## config.mk

```make
export PLATFORM = ihp-sg13g2
export DESIGN_NAME = sram_bist_master
export DESIGN_NICKNAME = d
export VERILOG_FILES = /design/src/rtl/sram_bist_master_pkg.sv /design/src/rtl/sram_bist_master_shifter.sv /design/src/rtl/sram_bist_master.sv
export SDC_FILE = /design/constraint.sdc
export NUM_CORES = 1
export LEC_CHECK = 0
export BUFFER_PORTS_ARGS = -buffer_cell sg13g2_buf_2
export CORE_UTILIZATION = 39
export CTS_CLUSTER_SIZE = 6
export DETAILED_ROUTE_END_ITERATION = 8
export PLACE_DENSITY = 0.57
export SYNTH_ARGS = -nofsm -noshare
export SYNTH_HDL_FRONTEND = slang
export SYNTH_SLANG_ARGS = --single-unit
```

## constraint.sdc

```tcl
create_clock -name clk -period 1.7 [get_ports clk]
set_input_delay 0.085 -clock clk [delete_from_list [all_inputs] [get_ports clk]]
set_output_delay 0.085 -clock clk [all_outputs]
set_load 0.01 [all_outputs]
```

## src/rtl/sram_bist_master_pkg.sv

```systemverilog
// Shared definitions for the RTAP-side SRAM BIST debug-bus master.
// Holds the BIST command encodings, bus widths and the master FSM state type.
package sram_bist_master_pkg;

  localparam int unsigned BIST_OP_WIDTH          = 3;
  localparam int unsigned SRAM_WRAPPER_BUS_WIDTH = 4;
  localparam int unsigned JTAG_DATA_REQ_WIDTH    = 192;
  localparam int unsigned JTAG_DATA_RES_WIDTH    = 256;

  localparam logic [BIST_OP_WIDTH-1:0] BIST_OP_NOP           = 3'd0;
  localparam logic [BIST_OP_WIDTH-1:0] BIST_OP_SHIFT_ID      = 3'd1;
  localparam logic [BIST_OP_WIDTH-1:0] BIST_OP_SHIFT_BSEL    = 3'd2;
  localparam logic [BIST_OP_WIDTH-1:0] BIST_OP_SHIFT_ADDRESS = 3'd3;
  localparam logic [BIST_OP_WIDTH-1:0] BIST_OP_SHIFT_DATA    = 3'd4;
  localparam logic [BIST_OP_WIDTH-1:0] BIST_OP_READ          = 3'd5;
  localparam logic [BIST_OP_WIDTH-1:0] BIST_OP_WRITE         = 3'd6;

  typedef enum logic [3:0] {
    IDLE, SH_ID, SH_BSEL, SH_ADDR, OP, RD_WAIT, RD_SHIFT, RD_LAST,
    WR_SHIFT, WR_DRAIN, RESP
  } bist_state_t;

  // Bus command driven for the whole time the FSM sits in a state.
  function automatic logic [BIST_OP_WIDTH-1:0] state_cmd(bist_state_t s);
    unique case (s)
      SH_ID:              return BIST_OP_SHIFT_ID;
      SH_BSEL:            return BIST_OP_SHIFT_BSEL;
      SH_ADDR:            return BIST_OP_SHIFT_ADDRESS;
      OP:                 return BIST_OP_READ;
      RD_SHIFT, WR_SHIFT: return BIST_OP_SHIFT_DATA;
      default:            return BIST_OP_NOP;
    endcase
  endfunction

  // States whose data nibbles come from the TX shift register.
  function automatic logic state_streams(bist_state_t s);
    return (s == SH_ID) || (s == SH_BSEL) || (s == SH_ADDR) || (s == WR_SHIFT);
  endfunction

endpackage

```

## src/rtl/sram_bist_master_shifter.sv

```systemverilog
// bist_nibble_shifter: parallel-load, MSB-first nibble shift register.
// Ports: clk, rst (sync, active-high), load/load_value (parallel load, wins
// over shift), shift/nib_in (shift left one nibble, nib_in enters at the LSB),
// value (current register contents; top nibble is the next one to send).
module bist_nibble_shifter
  import sram_bist_master_pkg::*;
#(
  parameter int unsigned WIDTH = 224
) (
  input  logic                              clk,
  input  logic                              rst,
  input  logic                              load,
  input  logic [WIDTH-1:0]                  load_value,
  input  logic                              shift,
  input  logic [SRAM_WRAPPER_BUS_WIDTH-1:0] nib_in,
  output logic [WIDTH-1:0]                  value
);

  always_ff @(posedge clk) begin
    if (rst) begin
      value <= '0;
    end else if (load) begin
      value <= load_value;
    end else if (shift) begin
      value <= {value[WIDTH-SRAM_WRAPPER_BUS_WIDTH-1:0], nib_in};
    end
  end

endmodule

```

## src/rtl/sram_bist_master.sv

```systemverilog
// sram_bist_master: serialises one read/write request onto the nibble-wide
// SRAM wrapper BIST bus and, for reads, collects the 64-nibble response.
// Ports: clk, rst (sync, active-high); req_* request handshake and fields;
// rsp_* response handshake and read data; bist_command/bist_data drive the
// broadcast BIST bus; bist_rdata is the returned read nibble stream.
module sram_bist_master
  import sram_bist_master_pkg::*;
#(
  parameter int unsigned WR_NIBBLES = 48,
  parameter int unsigned RD_NIBBLES = 64
) (
  input  logic                              clk,
  input  logic                              rst,
  input  logic                              req_valid,
  output logic                              req_ready,
  input  logic                              req_write,
  input  logic [7:0]                        req_id,
  input  logic [7:0]                        req_bsel,
  input  logic [15:0]                       req_addr,
  input  logic [JTAG_DATA_REQ_WIDTH-1:0]    req_wdata,
  output logic                              rsp_valid,
  input  logic                              rsp_ready,
  output logic [JTAG_DATA_RES_WIDTH-1:0]    rsp_rdata,
  output logic [BIST_OP_WIDTH-1:0]          bist_command,
  output logic [SRAM_WRAPPER_BUS_WIDTH-1:0] bist_data,
  input  logic [SRAM_WRAPPER_BUS_WIDTH-1:0] bist_rdata
);

  localparam int unsigned TX_WIDTH = 32 + JTAG_DATA_REQ_WIDTH;

  bist_state_t state, nxt_state;
  logic [5:0]  cnt;
  logic        is_write;
  logic        accept;
  logic        tx_shift, rx_shift;
  logic [TX_WIDTH-1:0]            tx_value;
  logic [TX_WIDTH-1:0]            tx_load_value;
  logic [SRAM_WRAPPER_BUS_WIDTH-1:0] tx_top;

  // Cycles spent in a state, minus one.
  function automatic logic [5:0] state_len(bist_state_t s);
    unique case (s)
      SH_ID, SH_BSEL, WR_DRAIN: return 6'd1;
      SH_ADDR:                  return 6'd3;
      RD_SHIFT:                 return 6'(RD_NIBBLES - 2);
      WR_SHIFT:                 return 6'(WR_NIBBLES - 1);
      default:                  return 6'd0;
    endcase
  endfunction

  assign accept = req_valid && req_ready;

  // The first ID nibble goes straight to bist_data on acceptance, so the TX
  // register is loaded already advanced by one nibble (zero pad at the LSB).
  assign tx_load_value = {req_id[3:0], req_bsel, req_addr, req_wdata, 4'h0};
  assign tx_top        = tx_value[TX_WIDTH-1 -: SRAM_WRAPPER_BUS_WIDTH];
  assign tx_shift      = state_streams(state);
  assign rx_shift      = (state == RD_SHIFT) || (state == RD_LAST);

  bist_nibble_shifter #(.WIDTH(TX_WIDTH)) u_tx (
    .clk        (clk),
    .rst        (rst),
    .load       (accept),
    .load_value (tx_load_value),
    .shift      (tx_shift),
    .nib_in     ('0),
    .value      (tx_value)
  );

  // Cleared on every acceptance, so a write response reads back as zero.
  bist_nibble_shifter #(.WIDTH(JTAG_DATA_RES_WIDTH)) u_rx (
    .clk        (clk),
    .rst        (rst),
    .load       (accept),
    .load_value ('0),
    .shift      (rx_shift),
    .nib_in     (bist_rdata),
    .value      (rsp_rdata)
  );

  always_comb begin
    nxt_state = state;
    unique case (state)
      SH_ID:    nxt_state = SH_BSEL;
      SH_BSEL:  nxt_state = SH_ADDR;
      SH_ADDR:  nxt_state = is_write ? WR_SHIFT : OP;
      OP:       nxt_state = RD_WAIT;
      RD_WAIT:  nxt_state = RD_SHIFT;
      RD_SHIFT: nxt_state = RD_LAST;
      RD_LAST:  nxt_state = RESP;
      WR_SHIFT: nxt_state = WR_DRAIN;
      WR_DRAIN: nxt_state = RESP;
      default:  nxt_state = state;
    endcase
  end

  always_ff @(posedge clk) begin
    if (rst) begin
      state        <= IDLE;
      cnt          <= '0;
      is_write     <= 1'b0;
      req_ready    <= 1'b1;
      rsp_valid    <= 1'b0;
      bist_command <= BIST_OP_NOP;
      bist_data    <= '0;
    end else begin
      unique case (state)
        IDLE: begin
          if (accept) begin
            state        <= SH_ID;
            cnt          <= state_len(SH_ID);
            is_write     <= req_write;
            req_ready    <= 1'b0;
            bist_command <= BIST_OP_SHIFT_ID;
            bist_data    <= req_id[7:4];
          end
        end
        RESP: begin
          if (rsp_ready) begin
            state     <= IDLE;
            req_ready <= 1'b1;
            rsp_valid <= 1'b0;
          end
        end
        default: begin
          if (cnt != 6'd0) begin
            cnt       <= cnt - 6'd1;
            bist_data <= state_streams(state) ? tx_top : '0;
          end else begin
            state        <= nxt_state;
            cnt          <= state_len(nxt_state);
            bist_command <= state_cmd(nxt_state);
            bist_data    <= state_streams(nxt_state) ? tx_top : '0;
            rsp_valid    <= (nxt_state == RESP);
          end
        end
      endcase
    end
  end

endmodule

```

==> results.txt, run 1 <==
The standard cell area after detailed placement is 52300 µm². The number of well taps is 0. The area fraction in compound gates after synthesis came out at 6.71%.

After detailed routing, the number of remaining DRC violations is 0. The startpoint identified for the worst hold timing path is req_wdata[11]. The slew at the pin closest to its max-slew limit came out at 387 ps.

The layout overhead on the synthesized area is 38.1%. The core box area came out at 112000 µm². The checks that failed: max-fanout violations. Wires add up to 108000 µm. The hold violation count in the final report came to 0. The critical path starts at state[1]$_SDFFE_PP0P_. The share of the core filled with cells in the final layout came out at 54.6%. The depth of the worst register-to-register path came out at 9. The power dissipated by switching net loads came out at 8.67 mW. Counting distinct cell types in the post-synthesis netlist gives 32.

Setup violations remaining at the end of the flow were counted as 0. Setup repair after global routing left no endpoint under its margin. For the final database, setup skew stands at 7.77 ps.

In this run the tightest slew margin relative to its limit is 84.6%. The placed wire-length estimate came out at 84000 µm. The synthesis-stage register bit count is 496. The initial antenna violation count is 0.

By area, the combinational part of the netlist is dominated by simple AND/OR/NAND/NOR gates. The CTS clock-pin slew for the worst setup and hold paths came out at 20 ps. The total number of placement rows came out at 88. The number of max-fanout violations in the final report came out at 1. The number of vias after detailed routing is 20794. Sequential elements use 55.0% of the synthesized area. The fraction of power consumed by combinational cells came out at 21.0%.

The synthesized instance count is 2508. Data arrives at the worst endpoint at 1720 ps. The relative contribution of sequential cells to total power came out at 45.0%. The tightest min-delay check is of the in -> reg type.

In this run switching power makes up 21.4% of total power. The clock passes through at most 3 buffers. The number of violations reported at the end of detailed-routing iteration 0 came out at 831. The worst setup path is captured at a flop. The die area is 138000 µm².

For this design the static power due to leakage is 3610 nW. VDD sags by at most 10800 µV. The synthesized-area fraction occupied by and/or/nand/nor cells is 23.0%.

The remaining antenna violation count after routing is 0. The endpoint identified for the worst register-to-register timing path is u_tx.value[79]$_SDFFE_PP0P_. The floorplan die height is 372 µm. The run finished, with violations left. 0 antenna diodes ended up in the layout.

The average cell area after synthesis came out at 17.6 µm². The overall overflow remaining after global route is 0. The final-report max-slew violation count was 0. Max-cap violations in this run came to 0. CTS built an H-tree with a depth of 4. The internal power summed over all cells is 31.8 mW. For this configuration, the core starts out at a cell density of 39.5%.

The top-level I/O count came out at 498. Summing every instance area after synthesis gives 44200 µm². The power density over the cells came out at 664 nW/µm². The number of iterations in the first detailed-routing pass came out at 5. The fraction of layout instances using a drive strength above 1 came out at 21.1%. The number of I/O port buffers came out at 497.

The global router's overall resource usage came out at 10.0%. The time the final worst path needs with I/O delays and setup is 1520 ps. For the worst-skew pair, the clock arrives at the later sink with an insertion delay of 340 ps. The die is 372 µm wide. The number of clock sinks came out at 496. The post-route fraction of the period consumed by the critical path is 89.6%. Of all nets on the critical path, the largest fanout is 7.

Of the total power, the clock network draws 33.9%. The cell area after layout came out at 61000 µm². The number of global-route vias before repair came out at 22258. The number of nets in the finished design came out at 4174. The CTS buffer count came out at 100. The setup slack of the most critical reg-to-reg path is 180 ps. The post-detailed-route via-to-cell ratio is 5.26. The worst setup path is launched from a flop. The post-CTS setup buffer count is 0. The worst setup path is of the reg -> reg kind.

In this run the critical register-to-register path is launched from state[1]$_SDFFE_PP0P_. For this run, the number of Yosys warnings is 1. The global placement routability congestion came out at 0.579.

The cell sitting at the root of the clock tree is a sg13g2_buf_16. The endpoint required time on the critical path came out at 1900 ps. Entering global routing, the biggest net connects 17 pins. The xor and xnor fraction of the mapped netlist area came out at 0.0328%. The capture point of the worst path is u_tx.value[79]$_SDFFE_PP0P_.

The global-route wire length before repair is 162000 µm. The proportion of synthesized area in mux cells came out at 8.91%. TritonCTS built the clock tree. The per-cell routed wire length is 27.3 µm. The highest clock rate is 656 MHz.
## flip-flops by register name (all words and copies together) (netlist names)
register,count
req_ready,1
state,4
bist_command,3
u_tx.value,220
bist_data,4
u_rx.value,256
is_write,1
cnt,6
rsp_valid,1
## critical path: stages, from the launching register on
cell and delay [ps]:
sg13g2_dfrbpq_1 220, sg13g2_buf_2 130, sg13g2_o21ai_1 130, sg13g2_nand3b_1 130
sg13g2_buf_2 170, sg13g2_buf_4 130, sg13g2_buf_1 170, sg13g2_mux2_1 180
sg13g2_nor2_2 30, sg13g2_nor3_1 90
## layer usage
metal   track usage, %  wire (µm)  up-vias
Metal5               0          0        -
Metal4           0.128       2490        0
Metal3            16.0      47200      316
Metal2            24.6      58400     9360
Metal1               -          -    11118
## how the worst min path moves through the flow
stage | end | slack, ps | depth (start not counted)
2_1_floorplan | u_rx.value[0]$_SDFFE_PP0P_ | 190 | 2
3_3_place_gp | u_rx.value[1]$_SDFFE_PP0P_ | 260 | 3
3_5_place_dp | u_rx.value[0]$_SDFFE_PP0P_ | 260 | 3
4_1_cts | u_tx.value[12]$_SDFFE_PP0P_ | 2 | 3
5_1_grt | u_tx.value[12]$_SDFFE_PP0P_ | 20 | 3
6_report | u_tx.value[15]$_SDFFE_PP0P_ | 20 | 3
## cells by family (layout without fill, tap and decap cells)
family,count (synthesis),in the layout
flip-flops,496,496
AO/OA/AOI/OAI,321,321
multiplexers,217,217
buffers and inverters,224,1174
XOR/XNOR,1,1
AND/OR/NAND/NOR,1248,1248
other,1,496
## layout by cell type (no fill, tap or decap)
cell	n
sg13g2_a21o_1	4
sg13g2_a21oi_1	283
sg13g2_a21oi_2	2
sg13g2_a221oi_1	3
sg13g2_a22oi_1	7
sg13g2_and2_1	5
sg13g2_and2_2	1
sg13g2_buf_1	279
sg13g2_buf_16	113
sg13g2_buf_2	527
sg13g2_buf_4	12
sg13g2_buf_8	13
sg13g2_dfrbpq_1	496
sg13g2_dlygate4sd3_1	220
sg13g2_inv_1	8
sg13g2_inv_2	2
sg13g2_mux2_1	217
sg13g2_nand2_1	532
sg13g2_nand2_2	3
sg13g2_nand2b_1	9
sg13g2_nand3_1	7
sg13g2_nand3b_1	3
sg13g2_nor2_1	289
sg13g2_nor2_2	158
sg13g2_nor2b_1	4
sg13g2_nor2b_2	1
sg13g2_nor3_1	227
sg13g2_nor4_1	3
sg13g2_nor4_2	1
sg13g2_o21ai_1	22
sg13g2_or2_1	3
sg13g2_or3_1	1
sg13g2_or4_1	1
sg13g2_tiehi	496
sg13g2_xnor2_1	1
## area by class of cell
class | count | area (µm²)
fill | 6036 | 50700
tie | 496 | 3600
clock inverter | 1 | 7.26
timing repair buffer | 1051 | 10900
clock buffer | 113 | 5130
inverter | 9 | 50.8
sequential | 496 | 24300
multi-input combinational | 1787 | 17100
## cells in the mapped netlist
| cell type | number | share of area, % |
|---|---|---|
| sg13g2_nand2_1 | 533 | 8.8 |
| sg13g2_inv_2 | 1 | 0.016 |
| sg13g2_xnor2_1 | 1 | 0.033 |
| sg13g2_inv_1 | 8 | 0.099 |
| sg13g2_a221oi_1 | 3 | 0.099 |
| sg13g2_nor4_2 | 1 | 0.049 |
| sg13g2_tiehi | 1 | 0.016 |
| sg13g2_or4_1 | 1 | 0.033 |
| sg13g2_buf_8 | 17 | 0.91 |
| sg13g2_or2_1 | 3 | 0.062 |
| sg13g2_buf_2 | 74 | 1.5 |
| sg13g2_buf_16 | 18 | 1.8 |
| sg13g2_nand3b_1 | 3 | 0.086 |
| sg13g2_and2_1 | 6 | 0.12 |
| sg13g2_dfrbpq_1 | 496 | 55 |
| sg13g2_o21ai_1 | 22 | 0.45 |
| sg13g2_nor4_1 | 3 | 0.074 |
| sg13g2_nor2_2 | 158 | 3.9 |
| sg13g2_nand3_1 | 7 | 0.14 |
| sg13g2_nor3_1 | 227 | 4.7 |
| sg13g2_mux2_1 | 217 | 8.9 |
| sg13g2_or3_1 | 1 | 0.029 |
| sg13g2_a21oi_1 | 283 | 5.8 |
| sg13g2_a21o_1 | 4 | 0.11 |
| sg13g2_nor2b_1 | 5 | 0.10 |
| sg13g2_a22oi_1 | 7 | 0.17 |
| sg13g2_nand2_2 | 2 | 0.049 |
| sg13g2_buf_4 | 14 | 0.46 |
| sg13g2_nand2b_1 | 9 | 0.18 |
| sg13g2_a21oi_2 | 2 | 0.066 |
| sg13g2_nor2_1 | 289 | 4.7 |
| sg13g2_buf_1 | 92 | 1.5 |
## what timing repair did
item	4_1_cts	5_1_grt
hold buffers	220	0
setup endpoints to repair	20	9
gates resized for setup	3	5
hold endpoints to repair	219	0
## stage by stage
stage                     hold WS, ps  TNS [ps]  power, mW  worst slack [ps]  cells
final                            17.5         0       40.5               176   3953
after global routing             16.1         0       42.0              16.8   3953
after CTS                        1.82         0       40.7              50.1   3953
after detailed placement          265     -1630       26.5              -232   3619
after global placement            263         0       26.4               115   3617
after floorplan                   188         0       26.3               546   3003
## power groups by stage
| stage | Clock, mW | Combinational (mW) | Sequential (mW) |
|---|---|---|---|
| finish | 13.7 | 8.52 | 18.2 |
| global route | 14.4 | 9.28 | 18.4 |
| CTS | 13.9 | 8.52 | 18.3 |
| detailed placement | 0 | 8.14 | 18.4 |
| global placement | 0 | 8.00 | 18.4 |
| floorplan | 0 | 8.17 | 18.1 |
Note: power is estimated with default switching activity, not from simulation.
==> run 2, diff against run 1 <==
--- a/config.mk
+++ b/config.mk
@@ -6,6 +6,7 @@
 export NUM_CORES = 1
 export LEC_CHECK = 0
 export BUFFER_PORTS_ARGS = -buffer_cell sg13g2_buf_2
+export CORE_MARGIN = 17
 export CORE_UTILIZATION = 39
 export CTS_CLUSTER_SIZE = 6
 export DETAILED_ROUTE_END_ITERATION = 8
==> results.txt, run 2 (synthesized netlist as in run 1, its figures left out) <==
The flow ran to the end, but the final reports show violations. The checks that failed: max-fanout violations. The critical path contains buffers and inverters numbering 2 combined. Summed over all layers, the global routing overflow is 0. The placed wire-length estimate is 83400 µm. The number of nets in the finished design is 4172. The leakage dissipation came out at 3610 nW. In the final timing run, aggregate negative setup slack is 0 ps.

In this run the deepest clock path goes through 3 buffers. The H-tree depth reported by CTS came out at 4. The Metal2 wire length came out at 58700 µm. The slew at the pin closest to its max-slew limit came out at 318 ps.

The final setup skew came out at 6.88 ps. The final-report setup violation count is 0. Summed over all nets, wire length on Metal3 after detailed routing comes to 45900 µm. The floorplan die height is 371 µm. The layout overhead on the synthesized area is 38.3%. The number of global-route vias before repair came out at 22114. More flip-flops sit in one register than any other, and that register is u_rx.value.

After routing the design area is 61100 µm². The effective utilization at floorplan is 39.5%. The fraction of layout instances using a drive strength above 1 came out at 21.5%. STA classifies the critical path startpoint as a flop. The power density over the cells is 663 nW/µm². The worst setup path is captured at a flop. The cell that appears most often on the critical path is sg13g2_buf_1. In this run, CTS created clock tree buffers numbering 100. The final-report max-slew violation count came to 0. The highest clock rate is 656 MHz. The worst hold path belongs to the class in -> reg. The register with the most flip-flops in the layout has 256 of them. The final routed DRC violation total came out at 0. After floorplanning, the core was sized to cover 112000 µm². The number of max-fanout violations in the final report is 1. The hold violation count in the final report was 0.

After clock tree synthesis, the setup repair step added 0 buffers. The count of nets left with antenna violations once routing finished came out at 0. In this design, the largest share of critical-path delay is due to compound AO/OA/AOI/OAI gates.

The hold buffer count at CTS is 220. The most common cell after layout, fill and taps aside is sg13g2_buf_2. Setup repair after global routing left no endpoint under its margin.

The worst-case hold slack is 34.4 ps. The number of I/O port buffers came out at 497. The length of routed Metal4 wiring came out at 2370 µm. The total number of placement rows is 88.

The time the final worst path needs with I/O delays and setup came out at 1520 ps. For this block, the initial DRC count from the detailed router was 937. Counting the fill cells in the layout gives 6036. In the layout the commonest cells are sg13g2_buf_2 (546), sg13g2_nand2_1 (533), sg13g2_dfrbpq_1 (496), sg13g2_tiehi (496), sg13g2_nor2_1 (289). The die span in x came out at 371 µm. Clock tree synthesis selected as its root buffer the cell sg13g2_buf_16. The endpoint required time on the critical path is 1910 ps.

The number of iterations in the first detailed-routing pass came out at 5. The global-route wire length before repair is 161000 µm. The number of well taps is 0. Clock-pin slew was measured on the worst setup and hold paths at 20 ps. The initial antenna violation count came out at 0. The CTS tree is built.

For this design the top-level I/O count stands at 498. Entering global routing, the biggest net connects 17 pins. The total length of routed wires came out at 107000 µm. The post-detailed-route via-to-cell ratio came out at 5.28. The largest individual stage delay along the critical path comes from the cell sg13g2_a221oi_1. The area of combinational cells with multiple inputs came out at 17100 µm². The global router's overall resource usage is 9.99%.

The number of vias after detailed routing came out at 20867. Summing all flip-flop and latch instances after layout gives 24300 µm². The antenna diode instance count is 0. The global placement routability congestion is 0.580. Dividing the detail-routed wire length by the instance count gives 27.1 µm.

The largest fanout of any net on the critical path came out at 8. In this run the top signal layer used is Metal4. Data on the critical path arrives at its endpoint at 1730 ps. The final critical path takes up 89.6% of the cycle. The number of maximum-capacitance constraint violations came out at 0. The delay of the slowest critical-path stage is 280 ps.

The signal on the critical path passes through buf_1 -> buf_1 -> nand2b_1 -> a21o_1 -> a221oi_1 -> a21oi_1 -> o21ai_1. Summing all placed instances gives a cell area of 52400 µm². The largest registers in the layout are u_rx.value: 256 flops, u_tx.value: 220 flops, cnt: 6 flops.

The worst pin sits at a relative slew slack of 87.3%. The critical path is of the reg -> reg type. The clock latency reported for the late side of the worst-skew pair came out at 340 ps. The post-CTS resize count is 0.

The die area is 137000 µm². The maximum VDD drop is 17600 µV. The number of clock sinks came out at 496.
==> run 2: cell type report <==
type | instances | share of cell area [%]
clock buffers | 113 | 8.39
clock inverters | 1 | 0.0119
inverters | 9 | 0.0831
multi-input cells | 1787 | 27.9
flip-flops and latches | 496 | 39.8
tie cells | 496 | 5.89
repair buffers | 1049 | 17.9
==> run 2: worst paths after layout <==
kind                                  endpoint  cells after the start  slack (ps)                        start
hold reg to reg    u_rx.value[63]$_SDFFE_PP0P_                      2         300  u_rx.value[59]$_SDFFE_PP0P_
hold / removal    u_tx.value[221]$_SDFFE_PP0P_                      3          30                    req_id[1]
setup reg to reg           cnt[2]$_SDFFE_PP0P_                      7         180        state[0]$_SDFFE_PP0P_
setup / recovery           cnt[2]$_SDFFE_PP0P_                      7         180        state[0]$_SDFFE_PP0P_
==> run 2: worst min-delay path: stages <==
cell and delay [ps]:
sg13g2_buf_2 60, sg13g2_nor2_1 120, sg13g2_nor3_1 70
==> run 2: report_power, final <==
group,total [mW],internal (mW),switching [mW]
logic,8.53,4.55,3.98
registers,18.3,17.7,0.578
clock network,13.7,9.62,4.09
==> run 2: stage by stage <==
stage	instances	total power, mW	util [%]	setup WS, ps
2_1_floorplan	3003	26.3	-	546
3_5_place_dp	3617	26.6	46.9	235
3_3_place_gp	3617	26.4	46.9	286
6_report	3951	40.5	54.7	177
4_1_cts	3951	40.7	54.7	217
5_1_grt	3951	42.1	54.7	58.0
==> run 2: metal layers <==
layer,up-vias,global-route usage [%]
Metal1,11109,-
Metal5,-,0
Metal3,329,15.6
Metal2,9429,25.1
Metal4,0,0.153
==> run 3, diff against run 2 <==
--- a/config.mk
+++ b/config.mk
@@ -11,6 +11,7 @@
 export CTS_CLUSTER_SIZE = 6
 export DETAILED_ROUTE_END_ITERATION = 8
 export PLACE_DENSITY = 0.57
+export RECOVER_POWER = 25
 export SYNTH_ARGS = -nofsm -noshare
 export SYNTH_HDL_FRONTEND = slang
 export SYNTH_SLANG_ARGS = --single-unit
==> results.txt, run 3 (synthesized netlist as in run 1, its figures left out) <==
Wires add up to 107000 µm. On the critical path the largest part of the delay comes from compound AO/OA/AOI/OAI gates. The number of global-route vias before repair came out at 22114. On the final layout, the worst clock skew is 7.11 ps. The most common cell after layout, fill and taps aside is sg13g2_nand2_1.

In the final layout, the registers with the most flip-flops are u_rx.value: 256 flops, u_tx.value: 220 flops, cnt: 6 flops. The register with the highest flop count is u_rx.value. Global routing used 9.99% of the available tracks across all layers.

The number of vias after detailed routing is 20859. The effective utilization at floorplan is 39.5%. The number of maximum-capacitance constraint violations is 0. Buffers inserted during clock tree synthesis total 100. The endpoint required time on the critical path came out at 1910 ps.

The highest clock rate is 653 MHz. For this design, the slowest cell found on the critical path is sg13g2_a221oi_1. The core box area is 112000 µm². The post-route fraction of the period consumed by the critical path came out at 90.1%.

The placed wire-length estimate came out at 83400 µm. The number of max-fanout violations in the final report came out at 1. The top-level I/O count came out at 498. The antenna diode instance count came out at 0. The CTS clock-pin slew for the worst setup and hold paths is 20 ps. The clock tree root driver cell is sg13g2_buf_16. The post-CTS setup buffer count came out at 0. The cell with the most instances on the worst path is sg13g2_buf_1. The critical path starts at state[0]$_SDFFE_PP0P_. The largest fanout of any net on the critical path is 8. The floorplan die height came out at 371 µm. The number of I/O port buffers came out at 497. The setup slack of the most critical reg-to-reg path came out at 170 ps. Walking the worst path, the cells encountered are buf_1 -> buf_1 -> nand2b_1 -> a21o_1 -> a221oi_1 -> a21oi_1 -> o21ai_1. The delay of the slowest critical-path stage is 280 ps. The die area is 137000 µm². The area used by sequential logic in the layout is 24300 µm². The time the final worst path needs with I/O delays and setup came out at 1530 ps. The global placement routability congestion came out at 0.580. Setup repair after global routing left no endpoint under its margin. The capture point of the worst path is cnt[2]$_SDFFE_PP0P_.

The per-cell routed wire length is 27.1 µm. The reg-to-reg startpoint is state[0]$_SDFFE_PP0P_. The layout overhead on the synthesized area came out at 37.5%. The flow ran to the end, but the final reports show violations.

The post-CTS resize count is 0. In the layout the commonest cells are sg13g2_nand2_1 (533), sg13g2_dfrbpq_1 (496), sg13g2_tiehi (496). The H-tree depth reported by CTS is 4. The register with the most flip-flops in the layout has 256 of them.

The kind of path behind the tightest hold check is in -> reg. The capturing point of the worst reg2reg path is cnt[2]$_SDFFE_PP0P_. The hold violation count in the final report came to 0. The power density over the cells is 666 nW/µm². The worst setup path is captured at a flop. The relative max-transition margin is 87.3%. The number of well taps came out at 0.

The die span in x came out at 371 µm. The kind of launch point of the worst setup path is a flop. The final-report setup violation count came out at 0. The number of nets in the finished design came out at 4172. The type of the worst setup path is reg -> reg. The checks that failed: max-fanout violations. The analysis attributes to cell leakage a power of 3600 nW. After detailed routing, the number of remaining DRC violations is 0. The post-detailed-route via-to-cell ratio came out at 5.28. The number of clock sinks came out at 496. The area of combinational cells with multiple inputs came out at 17100 µm².

The remaining antenna violation count after routing came out at 0. The design draws 40.5 mW. The final-report max-slew violation count came out at 0. The number of filler cells placed in the layout is 6125.

In this run the number of cells on the critical path is 7. The clock latency reported for the late side of the worst-skew pair is 340 ps. The initial antenna violation count is 0. Entering global routing, the biggest net connects 17 pins.

The overall overflow remaining after global route came out at 0. The number of iterations in the first detailed-routing pass came out at 6. The slew at the pin closest to its max-slew limit is 317 ps. The number of violations reported at the end of detailed-routing iteration 0 is 1007. The hold buffer count at CTS is 220. The maximum VDD drop is 17600 µV. The global-route wire length before repair came out at 161000 µm. Counting along the longest clock path gives a buffer depth of 3. TritonCTS built the clock tree. The number of buffer and inverter instances along the worst setup path is 2. The total negative slack is 0 ps. The depth of the worst register-to-register path is 7. The fraction of layout instances using a drive strength above 1 came out at 16.7%. For the worst setup path, the data arrival time is 1740 ps. The total number of placement rows came out at 88.
run 3: where the power goes:
group	internal (mW)	total [mW]	switching (mW)
clock network	9.62	13.7	4.09
registers	17.7	18.3	0.577
logic	4.54	8.52	3.98
run 3: through the flow:
stage                     cell area (µm²)  util (%)  worst slack, ps  hold WS, ps  instances
after floorplan                     47800         -              546          188       3003
after global placement              52400      46.9              286          260       3617
after detailed placement            52400      46.9              235          263       3617
after CTS                           61100      54.7              217         1.14       3951
after global routing                60800      54.4             58.0         6.64       3951
final                               60800      54.4              168         34.2       3951
run 3: final cells by class:
type                       count  area share [%]
clock inverter                 1          0.0119
sequential                   496            40.0
clock buffer                 113            8.44
inverter                       9          0.0836
multi-input combinational   1787            28.1
tie                          496            5.92
timing repair buffer        1049            17.5
run 3: layer usage:
metal   part of all wire [%]  routed length (µm)  vias to the layer above  global-route usage (%)
Metal1                     -                   -                    11103                       -
Metal2                    55               58600                     9430                    25.1
Metal3                    43               46100                      326                    15.6
Metal4                   2.3                2430                        0                   0.153
Metal5                     0                   0                        -                       0
run 3: how the worst min path moves through the flow:
stage | from | endpoint | slack (ps) | depth (start not counted)
after floorplan | bist_rdata[0] | u_rx.value[0]$_SDFFE_PP0P_ | 190 | 2
after CTS | req_wdata[12] | u_tx.value[16]$_SDFFE_PP0P_ | 1 | 3
after global routing | req_id[1] | u_tx.value[221]$_SDFFE_PP0P_ | 7 | 3
final | req_id[1] | u_tx.value[221]$_SDFFE_PP0P_ | 30 | 3
after global placement | bist_rdata[3] | u_rx.value[3]$_SDFFE_PP0P_ | 260 | 3
after detailed placement | bist_rdata[2] | u_rx.value[2]$_SDFFE_PP0P_ | 260 | 3
run 3: worst register-to-register path, stage delays in order (launching register included):
cell and delay, ps:
sg13g2_dfrbpq_1 260, sg13g2_buf_1 160, sg13g2_buf_1 170, sg13g2_nand2b_1 160, sg13g2_a21o_1 150, sg13g2_a221oi_1 280
sg13g2_a21oi_1 140, sg13g2_o21ai_1 90
